## config.mk

```make
export PLATFORM = asap7
export DESIGN_NAME = cpu_acumulador_param_flat
export DESIGN_NICKNAME = d
export VERILOG_FILES = /design/src/rtl/cpu_acumulador_param_if.sv /design/src/rtl/cpu_acumulador_param.sv /design/src/flat_wrapper.sv
export SDC_FILE = /design/constraint.sdc
export NUM_CORES = 1
export LEC_CHECK = 0
export ABC_AREA = 1
export BUFFER_PORTS_ARGS = -buffer_cell BUFx2_ASAP7_75t_R
export CORE_UTILIZATION = 60
export CORNER = BC
export DETAILED_ROUTE_END_ITERATION = 10
export PLACE_DENSITY_LB_ADDON = 0.2
export SYNTH_ARGS = -nofsm -noshare
export SYNTH_HDL_FRONTEND = slang
export SYNTH_SLANG_ARGS = --single-unit
```

## constraint.sdc

```tcl
# times in ps, capacitances in fF
create_clock -name clock -period 300 [get_ports clock]
set_input_delay 60 -clock clock [delete_from_list [all_inputs] [get_ports clock]]
set_output_delay 60 -clock clock [all_outputs]
set_load 1 [all_outputs]
```

## src/rtl/cpu_acumulador_param_if.sv

```systemverilog
// Operand, program-load and observation signals of the accumulator CPU.
// Clock and reset stay outside the interface as plain ports.
interface cpu_acumulador_param_if #(
  parameter int LARGURA = 8,
  parameter int PROF    = 16
);
  localparam int AW = $clog2(PROF);

  logic [LARGURA-1:0] entrada;
  logic               iniciar;
  logic               prog_we;
  logic [AW-1:0]      prog_addr;
  logic [3+LARGURA:0] prog_dado;

  logic [LARGURA-1:0] saida;
  logic               saida_valida;
  logic [LARGURA-1:0] acumulador;
  logic [LARGURA-1:0] barramento;
  logic [1:0]         etapa;
  logic [AW-1:0]      pc;
  logic               carry;
  logic               zero;
  logic               parado;

  // iniciar and prog_we are level requests sampled on the rising edge;
  // they take effect only while parado is high, otherwise they are dropped.
  modport slave (
    input  entrada, iniciar, prog_we, prog_addr, prog_dado,
    output saida, saida_valida, acumulador, barramento, etapa, pc,
           carry, zero, parado
  );

  modport master (
    output entrada, iniciar, prog_we, prog_addr, prog_dado,
    input  saida, saida_valida, acumulador, barramento, etapa, pc,
           carry, zero, parado
  );
endinterface

```

## src/rtl/cpu_acumulador_param.sv

```systemverilog
// Accumulator CPU: X/Y/Z registers and ALU sequenced by a three-step
// fetch/decode/execute machine from a writable program memory.
module cpu_acumulador_param #(
  parameter int LARGURA = 8,
  parameter int PROF    = 16
) (
  input logic                   clock,
  input logic                   reset_n,
  cpu_acumulador_param_if.slave bus
);
  localparam int AW = $clog2(PROF);

  localparam logic [3:0] OP_CARREGA_X   = 4'h1;
  localparam logic [3:0] OP_CARREGA_IMM = 4'h2;
  localparam logic [3:0] OP_SOMA        = 4'h3;
  localparam logic [3:0] OP_SUB         = 4'h4;
  localparam logic [3:0] OP_E           = 4'h5;
  localparam logic [3:0] OP_OU          = 4'h6;
  localparam logic [3:0] OP_NAO         = 4'h7;
  localparam logic [3:0] OP_LIMPA       = 4'h8;
  localparam logic [3:0] OP_SAIDA       = 4'h9;
  localparam logic [3:0] OP_JZ          = 4'hA;
  localparam logic [3:0] OP_JMP         = 4'hB;
  localparam logic [3:0] OP_CARREGA_Y   = 4'hC;
  localparam logic [3:0] OP_HALT        = 4'hF;

  typedef enum logic [1:0] {
    PARADO     = 2'd0,
    BUSCA      = 2'd1,
    DECODIFICA = 2'd2,
    EXECUTA    = 2'd3
  } etapa_t;

  etapa_t             r_etapa, w_etapa_next;
  logic [AW-1:0]      r_pc, w_pc_next;
  logic [3+LARGURA:0] r_ir, w_ir_next;
  logic [LARGURA-1:0] r_x, w_x_next;
  logic [LARGURA-1:0] r_y, w_y_next;
  logic [LARGURA-1:0] r_z, w_z_next;
  logic               r_carry, w_carry_next;
  logic               r_zero, w_zero_next;
  logic               r_valida, w_valida_next;
  logic               w_y_upd;

  logic [3+LARGURA:0] r_mem [PROF];

  logic [3:0]         w_op;
  logic [LARGURA-1:0] w_imm;
  logic [AW-1:0]      w_alvo;
  logic [LARGURA:0]   w_soma;
  logic [LARGURA:0]   w_dif;

  assign w_op   = r_ir[3+LARGURA -: 4];
  assign w_imm  = r_ir[LARGURA-1:0];
  assign w_alvo = AW'(w_imm);
  // The extra top bit is the carry for SOMA and the borrow (Y<X) for SUB.
  assign w_soma = {1'b0, r_y} + {1'b0, r_x};
  assign w_dif  = {1'b0, r_y} - {1'b0, r_x};

  always_ff @(posedge clock) begin
    if (!reset_n) r_etapa <= PARADO;
    else          r_etapa <= w_etapa_next;
  end

  always_comb begin
    w_etapa_next  = r_etapa;
    w_pc_next     = r_pc;
    w_ir_next     = r_ir;
    w_x_next      = r_x;
    w_y_next      = r_y;
    w_z_next      = r_z;
    w_carry_next  = r_carry;
    w_zero_next   = r_zero;
    w_valida_next = 1'b0;
    w_y_upd       = 1'b0;
    case (r_etapa)
      PARADO: begin
        if (bus.iniciar) begin
          w_pc_next    = '0;
          w_etapa_next = BUSCA;
        end
      end
      BUSCA: begin
        w_ir_next    = r_mem[r_pc];
        w_pc_next    = r_pc + AW'(1);
        w_etapa_next = DECODIFICA;
      end
      DECODIFICA: begin
        if (w_op == OP_CARREGA_X)   w_x_next = bus.entrada;
        if (w_op == OP_CARREGA_IMM) w_x_next = w_imm;
        w_etapa_next = EXECUTA;
      end
      EXECUTA: begin
        w_etapa_next = BUSCA;
        case (w_op)
          OP_SOMA: begin
            w_y_next     = w_soma[LARGURA-1:0];
            w_carry_next = w_soma[LARGURA];
            w_y_upd      = 1'b1;
          end
          OP_SUB: begin
            w_y_next     = w_dif[LARGURA-1:0];
            w_carry_next = w_dif[LARGURA];
            w_y_upd      = 1'b1;
          end
          OP_E:         begin w_y_next = r_y & r_x; w_carry_next = 1'b0; w_y_upd = 1'b1; end
          OP_OU:        begin w_y_next = r_y | r_x; w_carry_next = 1'b0; w_y_upd = 1'b1; end
          OP_NAO:       begin w_y_next = ~r_y;      w_carry_next = 1'b0; w_y_upd = 1'b1; end
          OP_LIMPA:     begin w_y_next = '0;        w_carry_next = 1'b0; w_y_upd = 1'b1; end
          OP_CARREGA_Y: begin w_y_next = r_x;       w_carry_next = 1'b0; w_y_upd = 1'b1; end
          OP_SAIDA: begin
            w_z_next      = r_y;
            w_valida_next = 1'b1;
          end
          // A taken jump overrides the pc already advanced during BUSCA.
          OP_JZ:   if (r_y == '0) w_pc_next = w_alvo;
          OP_JMP:  w_pc_next = w_alvo;
          OP_HALT: w_etapa_next = PARADO;
          default: ;
        endcase
        if (w_y_upd) w_zero_next = (w_y_next == '0);
      end
      default: w_etapa_next = PARADO;
    endcase
  end

  always_ff @(posedge clock) begin
    if (!reset_n) begin
      r_pc     <= '0;
      r_ir     <= '0;
      r_x      <= '0;
      r_y      <= '0;
      r_z      <= '0;
      r_carry  <= 1'b0;
      r_zero   <= 1'b1;
      r_valida <= 1'b0;
    end else begin
      r_pc     <= w_pc_next;
      r_ir     <= w_ir_next;
      r_x      <= w_x_next;
      r_y      <= w_y_next;
      r_z      <= w_z_next;
      r_carry  <= w_carry_next;
      r_zero   <= w_zero_next;
      r_valida <= w_valida_next;
    end
  end

  // Program memory has no reset; loads are accepted only while stopped.
  always_ff @(posedge clock) begin
    if (reset_n && (r_etapa == PARADO) && bus.prog_we)
      r_mem[bus.prog_addr] <= bus.prog_dado;
  end

  assign bus.saida        = r_z;
  assign bus.saida_valida = r_valida;
  assign bus.acumulador   = r_y;
  assign bus.barramento   = r_x;
  assign bus.etapa        = r_etapa;
  assign bus.pc           = r_pc;
  assign bus.carry        = r_carry;
  assign bus.zero         = r_zero;
  assign bus.parado       = (r_etapa == PARADO);
endmodule

```

## src/flat_wrapper.sv

```systemverilog
// flat-port wrapper written by rule: the top's interface ports become plain ports
module cpu_acumulador_param_flat 
#(
  parameter int LARGURA = 8,
  parameter int PROF    = 16
)
  (clock, reset_n, bus_entrada, bus_iniciar, bus_prog_we, bus_prog_addr, bus_prog_dado, bus_saida, bus_saida_valida, bus_acumulador, bus_barramento, bus_etapa, bus_pc, bus_carry, bus_zero, bus_parado);
  cpu_acumulador_param_if #(.LARGURA(LARGURA), .PROF(PROF)) bus_i ();
  input logic clock;
  input logic reset_n;
  input wire logic [$bits(bus_i.entrada)-1:0] bus_entrada;
  input wire logic [$bits(bus_i.iniciar)-1:0] bus_iniciar;
  input wire logic [$bits(bus_i.prog_we)-1:0] bus_prog_we;
  input wire logic [$bits(bus_i.prog_addr)-1:0] bus_prog_addr;
  input wire logic [$bits(bus_i.prog_dado)-1:0] bus_prog_dado;
  output wire logic [$bits(bus_i.saida)-1:0] bus_saida;
  output wire logic [$bits(bus_i.saida_valida)-1:0] bus_saida_valida;
  output wire logic [$bits(bus_i.acumulador)-1:0] bus_acumulador;
  output wire logic [$bits(bus_i.barramento)-1:0] bus_barramento;
  output wire logic [$bits(bus_i.etapa)-1:0] bus_etapa;
  output wire logic [$bits(bus_i.pc)-1:0] bus_pc;
  output wire logic [$bits(bus_i.carry)-1:0] bus_carry;
  output wire logic [$bits(bus_i.zero)-1:0] bus_zero;
  output wire logic [$bits(bus_i.parado)-1:0] bus_parado;
  assign bus_i.entrada = bus_entrada;
  assign bus_i.iniciar = bus_iniciar;
  assign bus_i.prog_we = bus_prog_we;
  assign bus_i.prog_addr = bus_prog_addr;
  assign bus_i.prog_dado = bus_prog_dado;
  assign bus_saida = bus_i.saida;
  assign bus_saida_valida = bus_i.saida_valida;
  assign bus_acumulador = bus_i.acumulador;
  assign bus_barramento = bus_i.barramento;
  assign bus_etapa = bus_i.etapa;
  assign bus_pc = bus_i.pc;
  assign bus_carry = bus_i.carry;
  assign bus_zero = bus_i.zero;
  assign bus_parado = bus_i.parado;
  cpu_acumulador_param #(.LARGURA(LARGURA), .PROF(PROF)) u_core (.clock(clock), .reset_n(reset_n), .bus(bus_i));
endmodule
```

* Word level (Yosys, flattened, before mapping)
Memory sizes are Yosys's and may differ from the RTL's. A register that Yosys moved wholly into a read port is not among the register bits.
Index checks and enable logic that the tools add are counted.
** Word-level totals
- Flip-flop bits (word level) :: 33
- Bits in latches :: 0
- RAM bits :: 192
- ROM bits :: 0
- Input port bits :: 28
- Output and inout bits :: 34
- Logic and storage cells :: 68
- Memories :: 1
** Cells by class
- Add/sub/neg operators :: 3
- Multiply operators :: 0
- Div/mod/pow operators :: 0
- Magnitude comparators :: 0
- Equality and inequality tests :: 19
- Shift-type cells :: 0
- Multiplexer cells :: 17
- Bitwise logic cells :: 3
- Reductions and logical operators :: 17
** Memory list
- u_core.r_mem :: depth 16, bits a word 12, rd ports 1, clocked after memory_dff 1, wr ports 1, RTL line cpu_acumulador_param.sv:45 : logic [3+LARGURA:0] r_mem [PROF];
** Operators by type and width (count)
- $pmux 8 s7 :: 1
- $eq 4x4->1 const B :: 6
- $mux 8 :: 3
- $eq 4x3->1 const B :: 4
- $logic_not 8->1 :: 2
- $pmux 4 s3 :: 1
- $reduce_and 2->1 :: 5
- $add 8x8->9 :: 1
- $sub 8x8->9 :: 1
- $and 8x8->8 :: 1
- $eq 4x2->1 const B :: 2
- $mux 4 :: 2
- $not 8->8 :: 1
- $or 8x8->8 :: 1
- $pmux 2 s4 :: 1
- $pmux 4 s2 :: 1
- $reduce_or 7->1 :: 1
- $mux 1 :: 6
- $reduce_bool 3->1 :: 2
- $reduce_or 5->1 :: 1
- $add 4x1->4 const B :: 1
- $eq 2x2->1 const B :: 2
- $eq 4x1->1 const B :: 1
- $reduce_and 4->1 :: 1
- 10 further kinds :: 11

* Depth between registers and ports, before layout
Gate-level depths: netlist (run 1).
- Depth after elaboration :: 5
- Depth in mapped cells :: 16
- Mapped depth without buffers :: 15

* Least setup slack after synthesis (run 1)
Ideal clock, no wire load.
- Path type :: register to register
- From :: register u_core.r_y[1], in the netlist u_core.bus.acumulador[1]
- To :: register u_core.r_zero, in the netlist u_core.bus.zero
- Setup time :: 15.2 ps
- Arrival :: 266.1 ps
- Required time :: 284.8 ps
- Path slack :: 18.8 ps
- Stages on the path, launching flop included :: 16
- Path buffers :: 0
- Clock period less this slack :: 281.2 ps
- Cells stage by stage :: DFFHQNx1 INVx2 FAx1 INVx1 FAx1 INVx1 NOR2x1 NOR2x1 NOR2x1 AND2x2 NOR2x1 NOR2x1 OAI21x1 NOR3x1 NAND2x1 OAI21x1
** On the way
- Word-level cells in the longest chain between the ends :: 4
- Elaborated cells on any way between the ends :: 8
- Those cells by class :: add/sub (2); mux (2); bitwise (3); reduce/logical (1)
** Ends and longest elaborated chain
- from (decl) :: RTL line cpu_acumulador_param.sv:38 : logic [LARGURA-1:0] r_y, w_y_next;
- from (signal assigned) :: RTL line cpu_acumulador_param.sv:141 : r_y <= w_y_next;
- $sub 8x8->9, or another cell as far along :: RTL line cpu_acumulador_param.sv:58 : assign w_dif = {1'b0, r_y} - {1'b0, r_x};
- $pmux 8 s7 (*) :: RTL line cpu_acumulador_param.sv:95 : case (w_op)
- $mux 8 (*) :: RTL line cpu_acumulador_param.sv:76 : case (r_etapa)
- $logic_not 8->1 (*) :: RTL line cpu_acumulador_param.sv:121 : if (w_y_upd) w_zero_next = (w_y_next == '0);
- to (signal assigned) :: RTL line cpu_acumulador_param.sv:144 : r_zero <= w_zero_next;
- to (decl) :: RTL line cpu_acumulador_param.sv:41 : logic r_zero, w_zero_next;
Every way passes the cells marked *; elsewhere a longest branch is shown, timed or not. The select of a mux whose other input is x is not followed.
A chain may end at the register's enable or synchronous reset.

* Worst setup path in the final report (run 1)
- From :: register u_core.r_pc[0], in the netlist u_core.bus.pc[0]
- To :: output bus_pc[0]
** RTL lines
- from (decl) :: RTL line cpu_acumulador_param.sv:35 : logic [AW-1:0] r_pc, w_pc_next;
- from (signal assigned) :: RTL line cpu_acumulador_param.sv:138 : r_pc <= w_pc_next;
- to (decl) :: RTL line flat_wrapper.sv:21 : output wire logic [$bits(bus_i.pc)-1:0] bus_pc;
No word-level cell between the ends.

==> results_dict.tcl, run 1 <==
set metrics [dict create \
    fin_setup_tns_ps 0 \
    status "completed" \
    setup_ws_ps 21.7 \
    cts.hold.buffers_added 0 \
    synth.distinct_cells 42 \
    crit_path_top_delay_cell "DFFHQNx2" \
    dr.first_iter.drc_count 312 \
    hold_path.class "in2reg" \
    io_buffers 61 \
    p_sw_share_pct 28.3 \
    die-area_um2 378 \
    ys_seq_area_share_pct 37.9 \
    postRouteWirelength_mm 3.77 \
    grt_busiest_layer "M2" \
    endpoint_kind "output pin" \
    yosysTopAreaCell "DFFHQNx1" \
    power_frac_seq_pct 46.2 \
    drt-wirelength-per-cell_um 2.36 \
    dr_total_vias 12500 \
    die_y_um 19.4 \
    cts_setup_buffers 0 \
    synth_area_per_cell_um2 0.127 \
    synth_area_um2 182 \
    coreArea_um2 300 \
    power.leakage_uw 0.125 \
    place_ws_ps 29.4 \
    yosys_warnings 1 \
    grt_use_total_pct 11.9 \
    ios 62 \
    synth_nets 1463 \
    grt.m3_usage_pct 25.7 \
    switching_power_uw 1040 \
    synthCells 1432 \
    drive_gt1_share_pct 31.4 \
    ys_ff_latch 237 \
    r2r_end "u_core.bus.zero$_SDFFE_PN1P_" \
    n_antenna_cell 0 \
    tritoncts "built" \
    viasPerCell 7.86 \
    cts_sinks 237 \
    rrSetupSlack_ps 28 \
    path_cells "INVx2 -> BUFx3 -> BUFx2" \
    grt_max_degree 113 \
    r2r-start "u_core.bus.acumulador[0]$_SDFFE_PN0P_" \
    startpoint "u_core.bus.pc[0]$_SDFFE_PN0P_" \
    hold_viol 0 \
    slowest_delay_ps 49 \
    cp.required_ps 240 \
    gp_congestion 0.579 \
    cp-endpoint "bus_pc[0]" \
    drc_errors 0 \
    p_comb_share_pct 26.4 \
    ir_drop_uv 5910 \
    cts_root_buffer "BUFx4" \
    initial_utilization_pct 60.7 \
    synth_area_leaders "DFFHQNx1 38%, NAND2x1 13%, OA21x2 12%, AO21x1 10%, BUFx2 3.1%" \
    ant_nets 0 \
    grt_pass1_vias 11100 \
    fin_crit_ps 278 \
    critPathArrivalTime_ps 218 \
    num_rows 64 \
    clk_pin_slew_ps 12 \
    grt_pass1_wl_mm 5.88 \
    fin_skew_ps 5.32 \
    utilization_pct 63.9 \
    power.share.clock_pct 27.4 \
    die_w_um 19.4 \
    area_delta_synth_final_pct 5.26 \
    htree_num_levels 1 \
    slew_violations 0 \
    fmax_mhz 3590 \
    finalPower_uw 3660 \
    nNetsFinal 1478 \
    r2r_cells 15 \
    yosys.area.top_type_share_pct 37.9 \
    maxCapViolations 0 \
    cts_resized 0 \
    drtPass1Iterations 4 \
    setup_viol 0 \
    clk_latency_ps 74 \
    dpl.hpwl_mm 2.51 \
    cellPowerDensity_mw_per_mm2 19000 \
    rsz0062_at_grt "no" \
    p_int_uw 2620 \
    m2_usage_pct 27.7 \
    start_kind "flip-flop" \
    worst_slew_pin_slew_ps 120 \
    cts_inserted_buffers 28 \
    cp_max_fo 27 \
    whs_ps 18.2 \
    use_m4_pct 1.99 \
    grt_overflow 0 \
    clockBufferDepth 3 \
    fin_crit_sh_pct 92.8 \
    relSlewSlack_pct 62.5 \
    critPathKind "reg2out" \
]
==> flip-flops by register name, indices dropped and copies added, names as in the netlist <==
signal	cells
u_core.bus.acumulador	8
u_core.bus.barramento	8
u_core.bus.carry	1
u_core.bus.etapa	2
u_core.bus.pc	4
u_core.bus.saida	8
u_core.bus.saida_valida	1
u_core.bus.zero	1
u_core.r_ir	12
u_core.r_mem	192
==> worst min-delay path by stage <==
stage | startpoint | end | slack, ps | depth (start not counted)
floorplan | u_core.r_ir[4]$_SDFFE_PN0P_ | u_core.r_ir[4]$_SDFFE_PN0P_ | 41 | 1
global route | bus_prog_dado[1] | u_core.r_mem[0][1]$_DFFE_PP_ | 15 | 2
detailed placement | u_core.r_ir[0]$_SDFFE_PN0P_ | u_core.r_ir[0]$_SDFFE_PN0P_ | 43 | 1
CTS | bus_prog_dado[11] | u_core.r_mem[4][11]$_DFFE_PP_ | 15 | 2
finish | bus_prog_dado[11] | u_core.r_mem[7][11]$_DFFE_PP_ | 18 | 2
global placement | u_core.r_ir[3]$_SDFFE_PN0P_ | u_core.r_ir[3]$_SDFFE_PN0P_ | 42 | 1
==> power groups by stage <==
stage | clock (µW) | combinational [µW] | sequential (µW)
after floorplan | 0 | 879 | 1700
after global placement | 0 | 951 | 1730
final | 1000 | 965 | 1690
after CTS | 1000 | 961 | 1690
after global routing | 1040 | 1000 | 1700
after detailed placement | 0 | 957 | 1730
==> cell families (layout without fill, tap and decap cells) <==
logic type | after synthesis | after routing | share of synthesized area [%]
AOI/OAI and AO/OA | 558 | 558 | 31.3
and+or+nand+nor | 416 | 416 | 22.0
DFF | 237 | 237 | 37.9
buffers and inverters | 207 | 241 | 7.61
xor gates and xnor gates | 10 | 10 | 0.879
adders and majority gates | 4 | 4 | 0.407
==> worst max-delay path: cells and delay by family, from the launching register on <==
kind / cells / cell delay, ps
buf+inv: 3 / 94
flops: 1 / 49
==> synth_stat cells <==
cell	n
AND2x2	14
AND2x4	2
AND3x1	19
AND3x2	1
AND3x4	1
AND4x1	3
AO21x1	217
AO22x1	8
AO32x1	15
AOI21x1	42
AOI221x1	11
AOI22x1	7
BUFx12f	1
BUFx2	77
BUFx3	18
BUFx4f	5
BUFx6f	8
DFFHQNx1	237
FAx1	3
INVx1	80
INVx2	12
INVx3	3
INVx4	2
INVx5	1
MAJx2	1
NAND2x1	267
NAND2x2	19
NAND3x1	12
NOR2x1	52
NOR2x2	11
NOR3x1	7
NOR3x2	1
OA211x2	19
OA21x2	214
OA22x2	1
OAI21x1	20
OAI22x1	4
OR2x2	3
OR3x1	1
OR4x1	3
XNOR2x2	2
XOR2x2	8
==> per-stage QoR <==
stage,instance area [µm²],std cells
final,192,1594
after global routing,192,1594
after CTS,192,1594
after detailed placement,185,1545
after global placement,185,1545
after floorplan,182,1432
==> layer usage <==
| metal | vias up | wire, µm | share of wire, % |
|---|---|---|---|
| M1 | 4833 | - | - |
| M2 | 6930 | 1420 | 38 |
| M3 | 708 | 1920 | 51 |
| M4 | 60 | 369 | 9.8 |
| M5 | 0 | 54 | 1.4 |
| M6 | 0 | 0 | 0 |
| M7 | - | 0 | 0 |
==> area by class of cell <==
class | instances | area [µm²]
fillers | 1558 | 108
multi-input cells | 988 | 99.5
repair buffers | 94 | 7.98
flip-flops and latches | 237 | 69.1
clock buffers | 47 | 6.91
inverters | 98 | 4.71
well taps | 128 | 3.73
clock inverters | 2 | 0.146
==> placed cells by master (no fill, tap or decap), types with 6 or more instances in the layout <==
cell type / count
AOI221x1: 11
BUFx2: 70
AOI21x1: 42
NOR2x1: 52
XOR2x2: 8
AO32x1: 15
AOI22x1: 7
AO22x1: 8
NOR2x2: 11
AO21x1: 217
INVx1: 79
NAND3x1: 12
OA21x2: 214
OAI21x1: 20
BUFx3: 27
BUFx4f: 6
AND3x1: 19
NAND2x2: 19
NOR3x1: 7
DFFHQNx1: 236
NAND2x1: 267
BUFx8: 26
INVx2: 13
OA211x2: 19
AND2x2: 14
(Power assumes the default switching activity.)
==> run 2, diff against run 1 <==
--- a/config.mk
+++ b/config.mk
@@ -11,6 +11,7 @@
 export CORNER = BC
 export DETAILED_ROUTE_END_ITERATION = 10
 export PLACE_DENSITY_LB_ADDON = 0.2
+export REMOVE_ABC_BUFFERS = 1
 export SYNTH_ARGS = -nofsm -noshare
 export SYNTH_HDL_FRONTEND = slang
 export SYNTH_SLANG_ARGS = --single-unit
==> constraint.sdc (replaced) <==
# times in ps, capacitances in fF
create_clock -name clock -period 280 [get_ports clock]
set_input_delay 56 -clock clock [delete_from_list [all_inputs] [get_ports clock]]
set_output_delay 56 -clock clock [all_outputs]
set_load 1 [all_outputs]
==> results_dict.tcl, run 2 (same netlist as run 1, synthesis figures left out) <==
set metrics [dict create \
    critPathKind "reg2out" \
    status "completed" \
    n_antenna_cell 0 \
    clockBufferDepth 3 \
    dr.first_iter.drc_count 260 \
    cts_root_buffer "BUFx4" \
    coreArea_um2 300 \
    cts_setup_buffers 0 \
    clk_latency_ps 77 \
    regArea_um2 69.1 \
    cts_sinks 237 \
    path_cells "INVx2 -> BUFx24 -> BUFx2" \
    nNetsFinal 1491 \
    io_buffers 61 \
    dpl.hpwl_mm 2.52 \
    cts.hold.buffers_added 0 \
    dr_wl_m4_um 363 \
    cellPowerDensity_mw_per_mm2 20000 \
    num_rows 64 \
    multi_input_area_um2 99.5 \
    wirelength_m2_mm 1.46 \
    power.leakage_uw 0.127 \
    worst-path-buf-inv 3 \
    crit_path_top_delay_cell "DFFHQNx2" \
    tritoncts "built" \
    largest_reg_flops 192 \
    slowest_delay_ps 46 \
    top_register "u_core.r_mem" \
    grt_max_degree 60 \
    die_y_um 19.4 \
    gp_congestion 0.593 \
    reg_top3 "u_core.r_mem: 192 flops, u_core.r_ir: 12 flops" \
    fin_crit_ps 277 \
    maxCapViolations 0 \
    drtPass1Iterations 3 \
    utilization_pct 64.3 \
    grt_overflow 0 \
    die_w_um 19.4 \
    setup_ws_ps 3.35 \
    endpoint_kind "output pin" \
    cts_inserted_buffers 28 \
    relSlewSlack_pct 65.0 \
    initial_utilization_pct 60.7 \
    wl_m3_mm 1.81 \
    hold_path.class "in2reg" \
    postRouteWirelength_mm 3.70 \
    setup_viol 0 \
    area_delta_synth_final_pct 5.95 \
    place_ws_ps 20.4 \
    fin_skew_ps 7.12 \
    drc_errors 0 \
    fmax_mhz 3610 \
    htree_num_levels 1 \
    cpLargestDelayFamily "buffers and inverters" \
    ir_drop_uv 5400 \
    clk_pin_slew_ps 12 \
    cp_max_fo 48 \
    grt_use_total_pct 11.6 \
    rsz0062_at_grt "no" \
    grt_pass1_wl_mm 5.77 \
    fin_crit_sh_pct 98.8 \
    drive_gt1_share_pct 32.0 \
    slew_violations 0 \
    critPathArrivalTime_ps 221 \
    grt_pass1_vias 11000 \
    ios 62 \
    final_cell_mix "267 x NAND2x1, 236 x DFFHQNx1, 217 x AO21x1" \
    hold_viol 0 \
    die-area_um2 378 \
    cp.required_ps 224 \
    start_kind "flip-flop" \
    dr_total_vias 12500 \
    ant_nets 0 \
    n_fill_cell 1585 \
    fin_setup_tns_ps 0 \
    worst_slew_pin_slew_ps 112 \
    final_common_cell "NAND2x1" \
    viasPerCell 7.76 \
    cts_resized 0 \
    drt-wirelength-per-cell_um 2.30 \
]
## run 2: changes by cell type in the layout (fill, tap and decap cells not counted), sizes merged
| cell | change |
|---|---|
| BUF | +13 |
| CKINVDC | +1 |
## run 2: report_power, final
| group | switching, µW | total, µW | internal (µW) |
|---|---|---|---|
| sequential | 164 | 1810 | 1640 |
| clock | 469 | 1030 | 558 |
| combinational | 477 | 1040 | 558 |
## run 2: routing by layer
| metal | track usage, % | share of wire, % | vias up |
|---|---|---|---|
| M7 | 0 | 0 | - |
| M3 | 23.8 | 49 | 604 |
| M2 | 28.0 | 39 | 6943 |
| M4 | 2.53 | 9.8 | 65 |
| M5 | 1.71 | 1.9 | 0 |
| M6 | 0 | 0 | 0 |
| M1 | - | - | 4860 |
## run 2: final cells by class
cell class / instances / area share (%)
Clock inverter: 3 / 0.279
Tap cell: 128 / 1.93
Inverter: 98 / 2.44
Clock buffer: 47 / 3.32
Sequential cell: 237 / 35.8
Timing Repair Buffer: 107 / 4.83
Multi-Input combinational cell: 988 / 51.5
## run 2: worst paths after layout
check / from / slack, ps / endpoint / depth (start not counted)
setup / recovery: u_core.bus.pc[0]$_SDFFE_PN0P_ / 3 / bus_pc[0] / 3
hold / removal: bus_prog_dado[11] / 10 / u_core.r_mem[9][11]$_DFFE_PP_ / 2
setup reg to reg: u_core.bus.acumulador[0]$_SDFFE_PN0P_ / 20 / u_core.bus.zero$_SDFFE_PN1P_ / 15
hold reg to reg: u_core.r_ir[4]$_SDFFE_PN0P_ / 43 / u_core.r_ir[4]$_SDFFE_PN0P_ / 1
## run 2: metrics by stage
stage	instance area (µm²)	total power (µW)	cells	hold slack (ps)
after CTS	193	3880	1608	8.04
after floorplan	173	2740	1323	40.8
after detailed placement	186	2880	1558	42.1
after global routing	193	3970	1608	7.02
final	193	3870	1608	10.2
after global placement	186	2870	1558	42.3
==> run 3, diff against run 2 <==
--- a/config.mk
+++ b/config.mk
@@ -6,12 +6,14 @@
 export NUM_CORES = 1
 export LEC_CHECK = 0
 export ABC_AREA = 1
-export BUFFER_PORTS_ARGS = -buffer_cell BUFx2_ASAP7_75t_R
+export BUFFER_PORTS_ARGS = -buffer_cell BUFx4_ASAP7_75t_R
 export CORE_UTILIZATION = 60
 export CORNER = BC
 export DETAILED_ROUTE_END_ITERATION = 10
+export GPL_TIMING_DRIVEN = 0
 export PLACE_DENSITY_LB_ADDON = 0.2
 export REMOVE_ABC_BUFFERS = 1
+export SETUP_SLACK_MARGIN = 2.0
 export SYNTH_ARGS = -nofsm -noshare
 export SYNTH_HDL_FRONTEND = slang
 export SYNTH_SLANG_ARGS = --single-unit
==> results_dict.tcl, run 3 (same netlist as run 1, synthesis figures left out) <==
set metrics [dict create \
    hold_path.class "in2reg" \
    utilization_pct 64.9 \
    cts_inserted_buffers 28 \
    clk_pin_slew_ps 13 \
    relSlewSlack_pct 43.9 \
    tritoncts "built" \
    dpl.hpwl_mm 2.40 \
    dr.first_iter.drc_count 229 \
    fmax_mhz 3690 \
    start_kind "flip-flop" \
    largest_reg_flops 192 \
    grt_max_degree 52 \
    top_register "u_core.r_mem" \
    die_y_um 19.4 \
    cp_max_fo 32 \
    n_fill_cell 1588 \
    min_from "bus_prog_dado[11]" \
    r2r-start "u_core.bus.barramento[0]$_SDFFE_PN0P_" \
    ant_nets 0 \
    critPathArrivalTime_ps 215 \
    endpoint_kind "output pin" \
    hold_depth 2 \
    cts_root_buffer "BUFx4" \
    grt_pass1_wl_mm 5.76 \
    die-area_um2 378 \
    slew_violations 0 \
    design_area_um2 195 \
    cp.required_ps 224 \
    clk_latency_ps 78 \
    final_cell_mix "267 x NAND2x1, 229 x DFFHQNx1, 217 x AO21x1" \
    drc_errors 0 \
    io_buffers 61 \
    ios 62 \
    gp_congestion 0.562 \
    clockBufferDepth 3 \
    final_common_cell "NAND2x1" \
    multi_input_area_um2 99.5 \
    grt_pass1_vias 11000 \
    power.leakage_uw 0.129 \
    cts_sinks 237 \
    drive_gt1_share_pct 31.8 \
    rsz0062_at_grt "no" \
    hold_viol 0 \
    stdcell_count 1586 \
    status "completed" \
    place_area_um2 185 \
    initial_utilization_pct 60.7 \
    grt_use_total_pct 11.6 \
    fin_skew_ps 8.07 \
    area_delta_synth_final_pct 6.85 \
    dp_cells 1521 \
    cellPowerDensity_mw_per_mm2 20200 \
    maxCapViolations 0 \
    fin_crit_sh_pct 96.8 \
    coreArea_um2 300 \
    num_rows 64 \
    hold_end "u_core.r_mem[8][11]$_DFFE_PP_" \
    r2r_end "u_core.bus.zero$_SDFFE_PN1P_" \
    ir_drop_uv 4550 \
    drtPass1Iterations 4 \
    n_antenna_cell 0 \
    reg_top3 "u_core.r_mem: 192 flops, u_core.r_ir: 12 flops" \
    nNetsFinal 1470 \
    critPathKind "reg2out" \
    drt-wirelength-per-cell_um 2.33 \
    worst_slew_pin_slew_ps 180 \
    viasPerCell 7.82 \
    grt_overflow 0 \
    fin_crit_ps 271 \
    r2r_cells 15 \
    rrSetupSlack_ps 13 \
    postRouteWirelength_mm 3.69 \
    setup_ws_ps 8.97 \
    setup_viol 0 \
    dr_total_vias 12400 \
    htree_num_levels 1 \
    regArea_um2 69.3 \
    startpoint "u_core.bus.pc[0]$_SDFFE_PN0P_" \
    place_ws_ps -103 \
    die_w_um 19.4 \
]
[run 3: cell types whose count changed in the layout (fill, tap and decap cells not counted), sizes merged]
cell	previous run	this run
CKINVDC	1	2
INV	100	99
BUF	154	132
[run 3: stage by stage]
step | total power [µW] | setup TNS (ps) | hold slack, ps
4_1_cts | 3930 | 0 | 4.93
5_1_grt | 4040 | 0 | 2.95
3_3_place_gp | 2900 | -10223 | 42.3
3_5_place_dp | 2900 | -1152 | 41.9
2_1_floorplan | 2740 | -6147 | 40.8
6_report | 3930 | 0 | 7.38
[run 3: power by group]
part	leakage, µW	internal, µW	switching (µW)
clock network	0.00570	582	472
logic	0.0889	584	479
registers	0.0340	1650	171
[run 3: repair_timing]
action	CTS	global route
resized for setup	27	6
hold buffers	0	0
endpoints found under the setup margin	20	4
cloned	2	1
pin swaps	1	0
setup buffers	7	6
hold endpoints to repair	0	0
[run 3: worst max path at each step]
stage                                    end  slack, ps  cells after the start
4_1_cts                            bus_pc[2]          1                      2
6_report                           bus_pc[0]          9                      4
2_1_floorplan   u_core.r_ir[11]$_SDFFE_PN0P_       -437                      8
3_5_place_dp   u_core.bus.pc[3]$_SDFFE_PN0P_       -103                      5
5_1_grt         u_core.bus.zero$_SDFFE_PN1P_          2                     15
3_3_place_gp    u_core.r_ir[11]$_SDFFE_PN0P_       -687                      6
[run 3: final cells by class]
| class | count | share of cell area, % |
|---|---|---|
| clock inverter | 2 | 0.344 |
| clock buffer | 47 | 3.39 |
| timing repair buffer | 85 | 5.11 |
| sequential | 237 | 35.5 |
| timing repair inverter | 1 | 0.0598 |
| tap | 128 | 1.91 |
| multi-input combinational | 988 | 51.1 |
| inverter | 98 | 2.60 |
[run 3: critical path, cell delays in order (launching register included)]
cell and delay, ps:
DFFHQNx3 57, BUFx16f 21, INVx13 10, BUFx16f 18
BUFx4f 16
[run 3: routing by layer]
layer | wire length (µm) | global-route usage [%] | share of wire (%)
M2 | 1490 | 28.9 | 40
M3 | 1780 | 23.4 | 48
M4 | 342 | 1.99 | 9.3
M5 | 72 | 1.70 | 2.0
M6 | 0 | 0 | 0
M7 | 0 | 0 | 0
